File: config.mk
export PLATFORM = ihp-sg13g2
export DESIGN_NAME = pc_sequencer
export DESIGN_NICKNAME = d
export VERILOG_FILES = /design/src/rtl/pc_sequencer.sv
export SDC_FILE = /design/constraint.sdc
export NUM_CORES = 1
export LEC_CHECK = 0
export ABC_AREA = 1
export BUFFER_PORTS_ARGS = -buffer_cell sg13g2_buf_2
export CORE_ASPECT_RATIO = 0.7
export CORE_MARGIN = 22
export CORE_UTILIZATION = 40
export DETAILED_ROUTE_END_ITERATION = 6
export PLACE_DENSITY = 0.69
export SKIP_LAST_GASP = 1
export SYNTH_ARGS = -nofsm -noshare
export SYNTH_HDL_FRONTEND = slang
export SYNTH_SLANG_ARGS = --single-unit
File: constraint.sdc
create_clock -name clk -period 7.2 [get_ports clk]
set_input_delay 0.36 -clock clk [delete_from_list [all_inputs] [get_ports clk]]
set_output_delay 0.36 -clock clk [all_outputs]
set_load 0.02 [all_outputs]
File: src/rtl/pc_sequencer.sv
// rtl/pc_sequencer.sv - program counter register and instruction fetch sequencer
module pc_sequencer #(
  parameter int unsigned      AW         = 32,
  parameter logic [AW-1:0]    RESET_PC   = '0,
  parameter logic [AW-1:0]    EXC_VECTOR = 32'h00000020
) (
  input  logic          clk,
  input  logic          reset,
  input  logic          stall,
  input  logic          imem_ready,
  input  logic          jump,
  input  logic [AW-1:0] jump_target,
  input  logic          branch_taken,
  input  logic [AW-1:0] branch_target,
  input  logic          exception,
  input  logic [AW-1:0] exc_pc,
  input  logic          halt,
  input  logic          resume,
  output logic [AW-1:0] pc,
  output logic [AW-1:0] pc_plus1,
  output logic          fetch_valid,
  output logic [AW-1:0] epc,
  output logic          flush_if,
  output logic          flush_id,
  output logic          flush_ex,
  output logic          halted
);

  typedef enum logic [1:0] {
    S_BOOT   = 2'd0,
    S_RUN    = 2'd1,
    S_HALTED = 2'd2
  } state_t;

  state_t        state;
  state_t        state_nxt;
  logic [AW-1:0] pc_nxt;
  logic [AW-1:0] epc_nxt;
  logic          redirect;

  // Sequential successor wraps naturally at AW bits.
  assign pc_plus1 = pc + AW'(1);

  // Any of the three control-flow redirects seen while running.
  assign redirect = exception | branch_taken | jump;

  // State register; reset always lands in BOOT.
  always_ff @(posedge clk) begin
    if (reset) begin
      state <= S_BOOT;
    end else begin
      state <= state_nxt;
    end
  end

  // Next-state: BOOT is a single cycle, a redirect cancels a same-cycle halt.
  always_comb begin
    state_nxt = state;
    case (state)
      S_BOOT:   state_nxt = S_RUN;
      S_RUN: begin
        if (!redirect && halt) begin
          state_nxt = S_HALTED;
        end
      end
      S_HALTED: begin
        if (exception || resume) begin
          state_nxt = S_RUN;
        end
      end
      default:  state_nxt = S_BOOT;
    endcase
  end

  // Outputs and next-PC selection; everything quiet while reset is high.
  always_comb begin
    fetch_valid = 1'b0;
    halted      = 1'b0;
    flush_if    = 1'b0;
    flush_id    = 1'b0;
    flush_ex    = 1'b0;
    pc_nxt      = pc;
    epc_nxt     = epc;
    if (!reset) begin
      case (state)
        S_RUN: begin
          fetch_valid = 1'b1;
          flush_if    = exception | branch_taken | jump;
          flush_id    = exception | branch_taken;
          flush_ex    = exception;
          if (exception) begin
            pc_nxt  = EXC_VECTOR;
            epc_nxt = exc_pc;
          end else if (branch_taken) begin
            pc_nxt = branch_target;
          end else if (jump) begin
            pc_nxt = jump_target;
          end else if (stall || !imem_ready || halt) begin
            pc_nxt = pc;
          end else begin
            pc_nxt = pc_plus1;
          end
        end
        S_HALTED: begin
          halted   = 1'b1;
          flush_if = exception;
          flush_id = exception;
          flush_ex = exception;
          if (exception) begin
            pc_nxt  = EXC_VECTOR;
            epc_nxt = exc_pc;
          end
        end
        default: begin
          pc_nxt = pc;
        end
      endcase
    end
  end

  // PC and EPC registers.
  always_ff @(posedge clk) begin
    if (reset) begin
      pc  <= RESET_PC;
      epc <= '0;
    end else begin
      pc  <= pc_nxt;
      epc <= epc_nxt;
    end
  end

endmodule

==> impl_metrics.py, run 1 <==
metrics = {
    "run": {
        "cap_viol_max_count": 0,
    },
    "routing": {
        "drt-total-wl_mm": 21.1,
        "routedWlPerCell_um": 24.6,
        "metal3_length_mm": 9.97,
        "drc_errors": 0,
        "ant_nets": 0,
        "detail_route.first_pass.iterations": 4,
        "metal2_length_mm": 10.6,
        "drt_iter0_markers": 152,
        "viasPerCell": 5.18,
        "vias": 4441,
        "dr_wl_metal4_um": 516,
    },
    "final_layout": {
        "n_antenna_cell": 0,
        "fin_cells": 858,
        "utilization": 0.594,
        "final_cell_area_um2": 10400,
        "area_growth_pct": 44.4,
        "nets": 951,
        "drive_gt1_frac": 0.272,
    },
    "placed_design": {
        "port_buffers": 205,
        "gp_congestion": 0.626,
        "dp.cells": 827,
        "preCtsSetupSlack_ps": 3820,
        "placed_area_um2": 9610,
        "place_hpwl_mm": 17.9,
    },
    "setup_path": {
        "reg2reg_slack_ps": 3900,
        "reg2reg_from": "pc[0]",
        "start_kind": "flip-flop",
        "worstPathRequired_ps": 6840,
        "path_class": "reg2out",
        "cp_max_fo": 6,
        "crit_arrival_ps": 3350,
        "r2r-end": "pc[31]",
        "reg2regPathDepth": 16,
        "critPathCaptureType": "output port",
    },
    "floorplan": {
        "fp-row-count": 29,
        "num_tap_cells": 0,
        "die_w_um": 205,
        "coreArea_um2": 17600,
        "start_util": 0.411,
        "chipHeight_um": 156,
        "die_area_um2": 32000,
        "ios": 206,
    },
    "clock_tree": {
        "cts_tree": "built",
        "numClockSinks": 66,
        "cts_setup_buffers": 0,
        "ctsRootBufferMaster": "buf_8",
        "cts_hold_buf": 0,
        "clkTransAtPathRegs_ps": 30,
        "numCtsBuffers": 17,
        "cts-resized-gates": 0,
        "h-tree-depth": 4,
        "clockBufferDepth": 2,
        "insertion_delay_ps": 290,
    },
    "hold_path": {
        "min-delay-start": "exc_pc[0]",
        "hp-class": "in2reg",
        "hold_path_end": "epc[0]",
        "hold_depth": 3,
    },
    "global_route": {
        "grt_pass1_wl_mm": 31.9,
        "antenna_found_initial": 0,
        "grt.overflow.total": 0,
        "grt_pass1_vias": 4721,
        "grt_max_degree": 17,
        "grt_usage": 0.0880,
    },
    "yosys": {
        "ys_types": 26,
        "ys_seq_area_frac": 0.447,
        "synthCells": 549,
        "synth-seq-cells": 66,
        "syn_area_per_cell_um2": 13.2,
        "syn_area_um2": 7230,
        "ys_warn_count": 1,
    },
    "power_and_ir_drop": {
        "power_density_nw_per_um2": 113,
        "leakage_nw": 501,
        "peakVddDrop_v": 0.00196,
    },
    "sta": {
        "tns_ps": 0,
        "min_period_over_period": 0.516,
        "drv_fanout": 1,
        "setup_violations": 0,
        "relSlewSlack": 0.880,
        "fmax_ghz": 0.269,
        "hold_viol": 0,
        "rsz0062_at_grt": "no",
        "fin_ws_ps": 3490,
        "fin_skew_ps": 3.19,
        "slew_violations": 0,
        "tightest_slew_ps": 301,
        "period_needed_ps": 3710,
    },
    "status": {
        "outcome": "complete, but fails checks",
        "violations": "fanout limit",
    },
}
[layout make-up]
type                    instances  area [um2]
flip-flops and latches         66        3230
multi-input cells             383        3380
fillers                      1021        7140
tie cells                      66         479
inverters                      64         348
clock buffers                  17         749
repair buffers                248        2170
clock inverters                14        76.2
[routing by layer]
metal | vias to the layer above | share of wire | track usage
Metal4 | 0 | 0.024 | 0.00142
Metal3 | 86 | 0.47 | 0.150
Metal5 | - | 0 | 0
Metal1 | 2371 | - | -
Metal2 | 1984 | 0.50 | 0.207
[cells in the final DEF (no fill, tap or decap), drive strengths merged, types with 8 or more instances in the layout]
cell / count
buf: 265
nand2: 116
o21ai: 96
inv: 78
a21oi: 72
dfrbpq: 66
tiehi: 66
nor2: 44
xnor2: 12
nor3: 8
[per-stage QoR]
step / total power [mW] / hold WS, ps
global route: 1.22 / 221
detailed placement: 0.706 / 299
finish: 1.18 / 232
global placement: 0.703 / 276
floorplan: 0.633 / 264
CTS: 1.19 / 214
[sequential cells by signal (all words and copies together), names as in the netlist]
| signal | cells |
|---|---|
| epc | 32 |
| pc | 32 |
| state | 2 |
[worst max path at each step]
stage,to,cells after the start,startpoint
after floorplan,pc[28],15,pc[0]
final,pc_plus1[30],14,pc[0]
after global routing,pc_plus1[30],14,pc[0]
after CTS,pc_plus1[30],14,pc[0]
after detailed placement,pc_plus1[30],14,pc[0]
after global placement,pc_plus1[30],14,pc[0]
[report_power, final]
part,total (mW),switching (mW),internal [mW]
clock,0.475,0.137,0.338
sequential,0.546,0.0134,0.532
combinational,0.156,0.0961,0.0598
total,1.18,0.246,0.930
[cells in the mapped netlist]
master | number | area share
xnor2_1 | 12 | 0.024
buf_2 | 2 | 0.0025
nor3_1 | 3 | 0.0038
a21oi_2 | 3 | 0.0060
nor4_1 | 1 | 0.0015
tiehi | 1 | 0.0010
xor2_1 | 7 | 0.014
and2_1 | 1 | 0.0013
inv_1 | 64 | 0.048
dfrbpq_1 | 66 | 0.45
nand3b_1 | 1 | 0.0018
nor2b_1 | 7 | 0.0088
a21oi_1 | 69 | 0.087
nor2_1 | 44 | 0.044
or2_1 | 1 | 0.0013
buf_1 | 33 | 0.033
nand4_1 | 5 | 0.0075
nand2b_2 | 1 | 0.0020
nand3_1 | 6 | 0.0075
nand2_1 | 114 | 0.11
nand2_2 | 2 | 0.0030
nor3_2 | 5 | 0.011
a221oi_1 | 2 | 0.0040
a22oi_1 | 1 | 0.0015
o21ai_1 | 96 | 0.12
nand2b_1 | 2 | 0.0025
[logic make-up (layout without fill, tap and decap cells)]
family          Yosys count  in the layout  share of synthesized area
buf+inv                  99            343                     0.0839
compound gates          171            171                      0.219
simple gates            193            193                      0.211
flops                    66             66                      0.447
other cells               1             66                    0.00100
xor+xnor                 19             19                     0.0382
[worst max-delay path, cell delays in order (launching register included)]
cell      delay [ps]
dfrbpq_1         240
nand3_1          220
nor3_2           200
nand4_1          260
nor3_2           210
nand4_1          260
nor3_2           190
nand4_1          290
nor3_2           230
nand4_1          320
nor3_2           260
nand2_2          100
or2_1            130
nand2_1           40
buf_2            100
Note: power is estimated with default switching activity, not from simulation.
==> run 2, diff against run 1 <==
- clock period: 7.2 -> 3.8 ns (I/O delays scaled with it)
==> run 2 against run 1 <==
The run still ends with fanout limit unresolved. Sequential share of layout area is 0.11 points lower. Critical path depth rose by 1. Routed wire length up 0.39%. Core utilization rose by 0.22 points. First-iteration DRC count rose by 33%. Via count down 1.0%. Largest cell class unchanged.
==> impl_metrics.py, run 2 (synthesis gave the netlist of run 1 again) <==
metrics = {
    "status": {
        "outcome": "complete, but fails checks",
        "violations": "fanout limit",
    },
    "hold_path": {
        "hold_path_end": "epc[12]",
        "hp-class": "in2reg",
        "min-delay-start": "exc_pc[12]",
        "hold_depth": 3,
    },
    "clock_tree": {
        "ctsRootBufferMaster": "buf_8",
        "numCtsBuffers": 17,
        "insertion_delay_ps": 290,
        "cts_hold_buf": 0,
        "numClockSinks": 66,
        "h-tree-depth": 4,
        "clockBufferDepth": 2,
        "clkTransAtPathRegs_ps": 30,
        "cts-resized-gates": 0,
        "cts_tree": "built",
    },
    "setup_path": {
        "reg2reg_slack_ps": 600,
        "r2r-end": "pc[30]",
        "critPathCaptureType": "output port",
        "worstPathRequired_ps": 3610,
        "crit_arrival_ps": 3250,
        "reg2reg_from": "pc[0]",
        "cp_max_fo": 6,
        "path_class": "reg2out",
        "start_kind": "flip-flop",
        "reg2regPathDepth": 18,
    },
    "floorplan": {
        "coreArea_um2": 17600,
        "chipHeight_um": 156,
        "die_area_um2": 32000,
        "die_w_um": 205,
        "start_util": 0.411,
        "ios": 206,
        "fp-row-count": 29,
        "num_tap_cells": 0,
    },
    "routing": {
        "ant_nets": 0,
        "viasPerCell": 5.09,
        "vias": 4395,
        "detail_route.first_pass.iterations": 4,
        "drt-total-wl_mm": 21.2,
        "drt_iter0_markers": 202,
        "routedWlPerCell_um": 24.5,
        "drc_errors": 0,
    },
    "sta": {
        "slew_violations": 0,
        "period_needed_ps": 3440,
        "tightest_slew_ps": 279,
        "hold_viol": 0,
        "relSlewSlack": 0.889,
        "tns_ps": 0,
        "fin_skew_ps": 7.82,
        "min_period_over_period": 0.905,
        "rsz0062_at_grt": "no",
        "drv_fanout": 1,
        "setup_violations": 0,
        "fmax_ghz": 0.291,
    },
    "final_layout": {
        "nets": 956,
        "layout_commonest_cell": "buf_2",
        "reg.largest.list": "epc: 32 flops, pc: 32 flops, state: 2 flops",
        "area_growth_pct": 45.0,
        "final_cell_area_um2": 10500,
        "drive_gt1_frac": 0.271,
        "n_antenna_cell": 0,
        "final_cell_mix": "buf_2 (206), nand2_1 (114), o21ai_1 (96)",
    },
    "global_route": {
        "grt_pass1_wl_mm": 31.7,
        "grt_usage": 0.0876,
        "grt.overflow.total": 0,
        "grt_pass1_vias": 4627,
        "antenna_found_initial": 0,
        "grt_max_degree": 17,
    },
    "power_and_ir_drop": {
        "peakVddDrop_v": 0.00299,
        "leakage_nw": 504,
        "power_density_nw_per_um2": 213,
    },
    "placed_design": {
        "gp_congestion": 0.627,
        "port_buffers": 205,
        "place_hpwl_mm": 18.0,
        "placed_area_um2": 9630,
    },
    "run": {
        "cap_viol_max_count": 0,
    },
}
run 2: cell types whose count changed in the layout (fill, tap and decap cells not counted):
| cell | before | now |
|---|---|---|
| buf_2 | 205 | 206 |
| buf_1 | 43 | 47 |
run 2: worst max-delay path by stage:
stage | from | end | slack, ps | cells past startpoint
5_1_grt | pc[0] | pc_plus1[30] | 20 | 15
3_5_place_dp | pc[0] | pc[30] | 540 | 17
4_1_cts | pc[0] | pc_plus1[30] | 280 | 14
6_report | pc[0] | pc_plus1[30] | 360 | 15
3_3_place_gp | pc[0] | pc[30] | 760 | 17
2_1_floorplan | pc[0] | pc[28] | 1010 | 15
run 2: routing by layer:
| metal | wire length [um] | vias up | GRT usage |
|---|---|---|---|
| Metal1 | - | 2373 | - |
| Metal2 | 11000 | 1956 | 0.212 |
| Metal3 | 9820 | 66 | 0.146 |
| Metal4 | 352 | 0 | 0 |
| Metal5 | 0 | - | 0 |
run 2: area by class of cell:
class                   count  area [um2]
clock buffers              17         749
fillers                  1001        7100
multi-input cells         383        3380
flip-flops and latches     66        3230
inverters                  64         348
repair buffers            253        2210
tie cells                  66         479
clock inverters            14        76.2
run 2: metrics by stage:
stage                     worst slack (ps)  hold WS [ps]  power [mW]  utilization  cells
after floorplan                       1010           264        1.20            -    614
after global placement                 758           284        1.33        0.548    829
after detailed placement               543           288        1.34        0.548    829
after CTS                              280          34.9        2.25        0.595    860
after global routing                  20.5          37.5        2.31        0.596    863
final                                  363          63.6        2.23        0.596    863
run 2: repair_timing:
item                                    4_1_cts  5_1_grt
setup buffers                                 0        3
endpoints found under the hold margin         0        0
endpoints found under the setup margin        0        4
run 2: worst max-delay path: stages (launching register included):
cell      delay [ps]
dfrbpq_1         250
nand3_1          210
nor3_2           190
nand4_1          280
nor3_2           230
nand4_1          260
nor3_2           190
nand4_1          290
nor3_2           240
nand4_1          160
buf_2            120
nor3_2           180
nand2_2          100
or2_1            130
nand2_1           40
buf_2            100
run 2: where the power goes:
part	internal (mW)	switching (mW)
clock network	0.640	0.257
logic	0.114	0.183
registers	1.01	0.0259
total	1.76	0.466
==> run 3, diff against run 2 <==
- ABC_AREA: 1 -> 0
- BUFFER_PORTS_ARGS: -buffer_cell sg13g2_buf_2 -> -buffer_cell sg13g2_buf_1
- CORE_UTILIZATION: 40 -> 46
- PLACE_DENSITY: 0.69 -> 0.76
==> run 3 against run 2 <==
Design area grew 2.3%. Flip-flop and latch count is the same. Maximum frequency up 61%. Critical path depth fell by 9. Critical endpoint is now pc_plus1[27]. The flow still finishes with violations (fanout limit). Core utilization up 1.7 points. Clock power grew 1%. Routed wire length grew 16%. Combinational power shrank 28%. Sequential share of layout area shrank 0.70 points.
==> impl_metrics.py, run 3 <==
metrics = {
    "status": {
        "outcome": "complete, but fails checks",
        "violations": "fanout limit",
    },
    "setup_path": {
        "crit_arrival_ps": 1940,
        "reg2reg_from": "pc[9]",
        "critPathCaptureType": "output port",
        "path_cells": "nand3_1 > nor2_1 > nand3_1 > nor2_1 > xor2_1 > buf_1",
        "reg2reg_slack_ps": 2080,
        "cp_max_fo": 7,
        "r2r-end": "pc[16]",
        "cp_slowest_cell": "nand3_1",
        "path_class": "reg2out",
        "start_kind": "flip-flop",
        "slowest_delay_ps": 390,
        "worstPathRequired_ps": 3610,
        "reg2regPathDepth": 5,
    },
    "final_layout": {
        "nets": 959,
        "n_antenna_cell": 0,
        "reg.largest.list": "epc: 32 flops, pc: 32 flops, state: 2 flops",
        "drive_gt1_frac": 0.0323,
        "fillers": 987,
        "final_cell_mix": "buf_1 (253), nand2_1 (86), dfrbpq_1 (66), tiehi (66), a21oi_1 (52)",
        "area_growth_pct": 30.8,
        "utilization": 0.614,
        "layout_commonest_cell": "buf_1",
    },
    "yosys": {
        "synth_ff_type": "dfrbpq_1",
        "ys_warn_count": 1,
        "synth-seq-cells": 66,
        "yosysMostFrequentCell": "nand2_1",
        "yosys.area.top_type": "dfrbpq_1",
        "synthTopCellsByArea": "dfrbpq_1 (39%), nand2_1 (7.6%), a21oi_1 (5.8%), o21ai_1 (5.5%), xnor2_1 (4.1%)",
        "ys_types": 32,
        "ys_seq_area_frac": 0.395,
        "syn_area_per_cell_um2": 14.2,
        "synth_commonest_cells": "nand2_1 (86), dfrbpq_1 (66), a21oi_1 (52)",
        "synthCells": 578,
        "synth_top_area_share": 0.395,
        "syn_area_um2": 8200,
    },
    "power_and_ir_drop": {
        "p_sw_mw": 0.432,
        "clock_power_share": 0.426,
        "power_density_nw_per_um2": 199,
        "leakage_nw": 468,
        "power_mw": 2.13,
        "power_frac_seq": 0.474,
        "p_comb_frac": 0.100,
        "peakVddDrop_v": 0.00857,
        "swShare": 0.203,
        "intPower_mw": 1.70,
    },
    "global_route": {
        "antenna_found_initial": 0,
        "grt.overflow.total": 0,
        "grt_usage": 0.103,
        "grt_pass1_vias": 5152,
        "grt_pass1_wl_mm": 36.7,
        "grt_max_degree": 17,
    },
    "sta": {
        "min_period_over_period": 0.560,
        "relSlewSlack": 0.843,
        "tightest_slew_ps": 393,
        "slew_violations": 0,
        "rsz0062_at_grt": "no",
        "drv_fanout": 1,
        "fin_ws_ps": 1670,
        "fin_skew_ps": 3.13,
        "period_needed_ps": 2130,
        "tns_ps": 0,
        "setup_violations": 0,
        "hold_viol": 0,
        "fmax_ghz": 0.470,
    },
    "routing": {
        "drt_iter0_markers": 277,
        "routedWlPerCell_um": 28.3,
        "drc_errors": 0,
        "vias": 5008,
        "ant_nets": 0,
        "viasPerCell": 5.78,
        "drt-total-wl_mm": 24.5,
        "detail_route.first_pass.iterations": 5,
    },
    "clock_tree": {
        "cts_setup_buffers": 0,
        "h-tree-depth": 4,
        "insertion_delay_ps": 290,
        "cts-resized-gates": 0,
        "clockBufferDepth": 2,
        "numClockSinks": 66,
        "ctsRootBufferMaster": "buf_8",
        "numCtsBuffers": 17,
        "clkTransAtPathRegs_ps": 30,
        "cts_tree": "built",
        "cts_hold_buf": 0,
    },
    "run": {
        "cap_viol_max_count": 0,
    },
    "hold_path": {
        "min-delay-start": "exc_pc[2]",
        "hp-class": "in2reg",
        "hold_depth": 3,
        "hold_path_end": "epc[2]",
    },
    "placed_design": {
        "place_hpwl_mm": 20.7,
        "port_buffers": 205,
        "preCtsSetupSlack_ps": 1960,
        "gp_congestion": 0.590,
    },
    "floorplan": {
        "die_w_um": 204,
        "num_tap_cells": 0,
        "chipHeight_um": 156,
        "fp-row-count": 29,
        "die_area_um2": 31700,
        "start_util": 0.469,
        "ios": 206,
        "coreArea_um2": 17500,
    },
}
-- run 3: power by group through the flow --
stage	logic (mW)	registers [mW]	clock network (mW)
floorplan	0.121	1.03	0
global placement	0.207	1.02	0
detailed placement	0.211	1.02	0
CTS	0.212	1.01	0.920
global route	0.235	1.01	0.953
finish	0.213	1.01	0.907
-- run 3: worst max-delay path, delay by kind of cell, from the launching register on --
kind / cells / cell delay [ps]
buffers and inverters: 1 / 140
AND/OR/NAND/NOR: 4 / 1130
XOR/XNOR: 1 / 120
flip-flops: 1 / 240
-- run 3: logic make-up after synthesis --
logic type,after synthesis,share of synthesized area
other,1,0.000886
AO/OA/AOI/OAI,143,0.175
XOR/XNOR,30,0.0531
flip-flops,66,0.395
AND/OR/NAND/NOR,245,0.281
buffers and inverters,93,0.0959
-- run 3: area by class of cell --
cell class | count | area [um2] | share of cell area
sequential | 66 | 3230 | 0.302
inverter | 32 | 174 | 0.0163
timing repair buffer | 253 | 1840 | 0.171
multi-input combinational | 418 | 4170 | 0.389
clock buffer | 17 | 749 | 0.0699
tie | 66 | 479 | 0.0447
clock inverter | 14 | 76.2 | 0.00711
-- run 3: worst max-delay path by stage --
stage	slack, ps	cells after the start	endpoint	from
floorplan	2390	7	pc_plus1[26]	pc[1]
global placement	2070	10	pc[13]	jump
detailed placement	1960	10	pc[13]	jump
CTS	1670	6	pc_plus1[27]	pc[9]
global route	1550	6	pc_plus1[27]	pc[9]
finish	1670	6	pc_plus1[27]	pc[9]
-- run 3: stage by stage --
step                instance area (um2)  hold slack, ps  std cells
floorplan                          8670             282        643
global placement                   9890             285        835
detailed placement                 9890             289        835
CTS                               10700            37.5        866
global route                      10700            46.2        866
finish                            10700            64.3        866
-- run 3: metal layers --
layer,GRT usage,wire length (um)
Metal2,0.248,12100
Metal3,0.174,11500
Metal4,0,924
Metal5,0,0
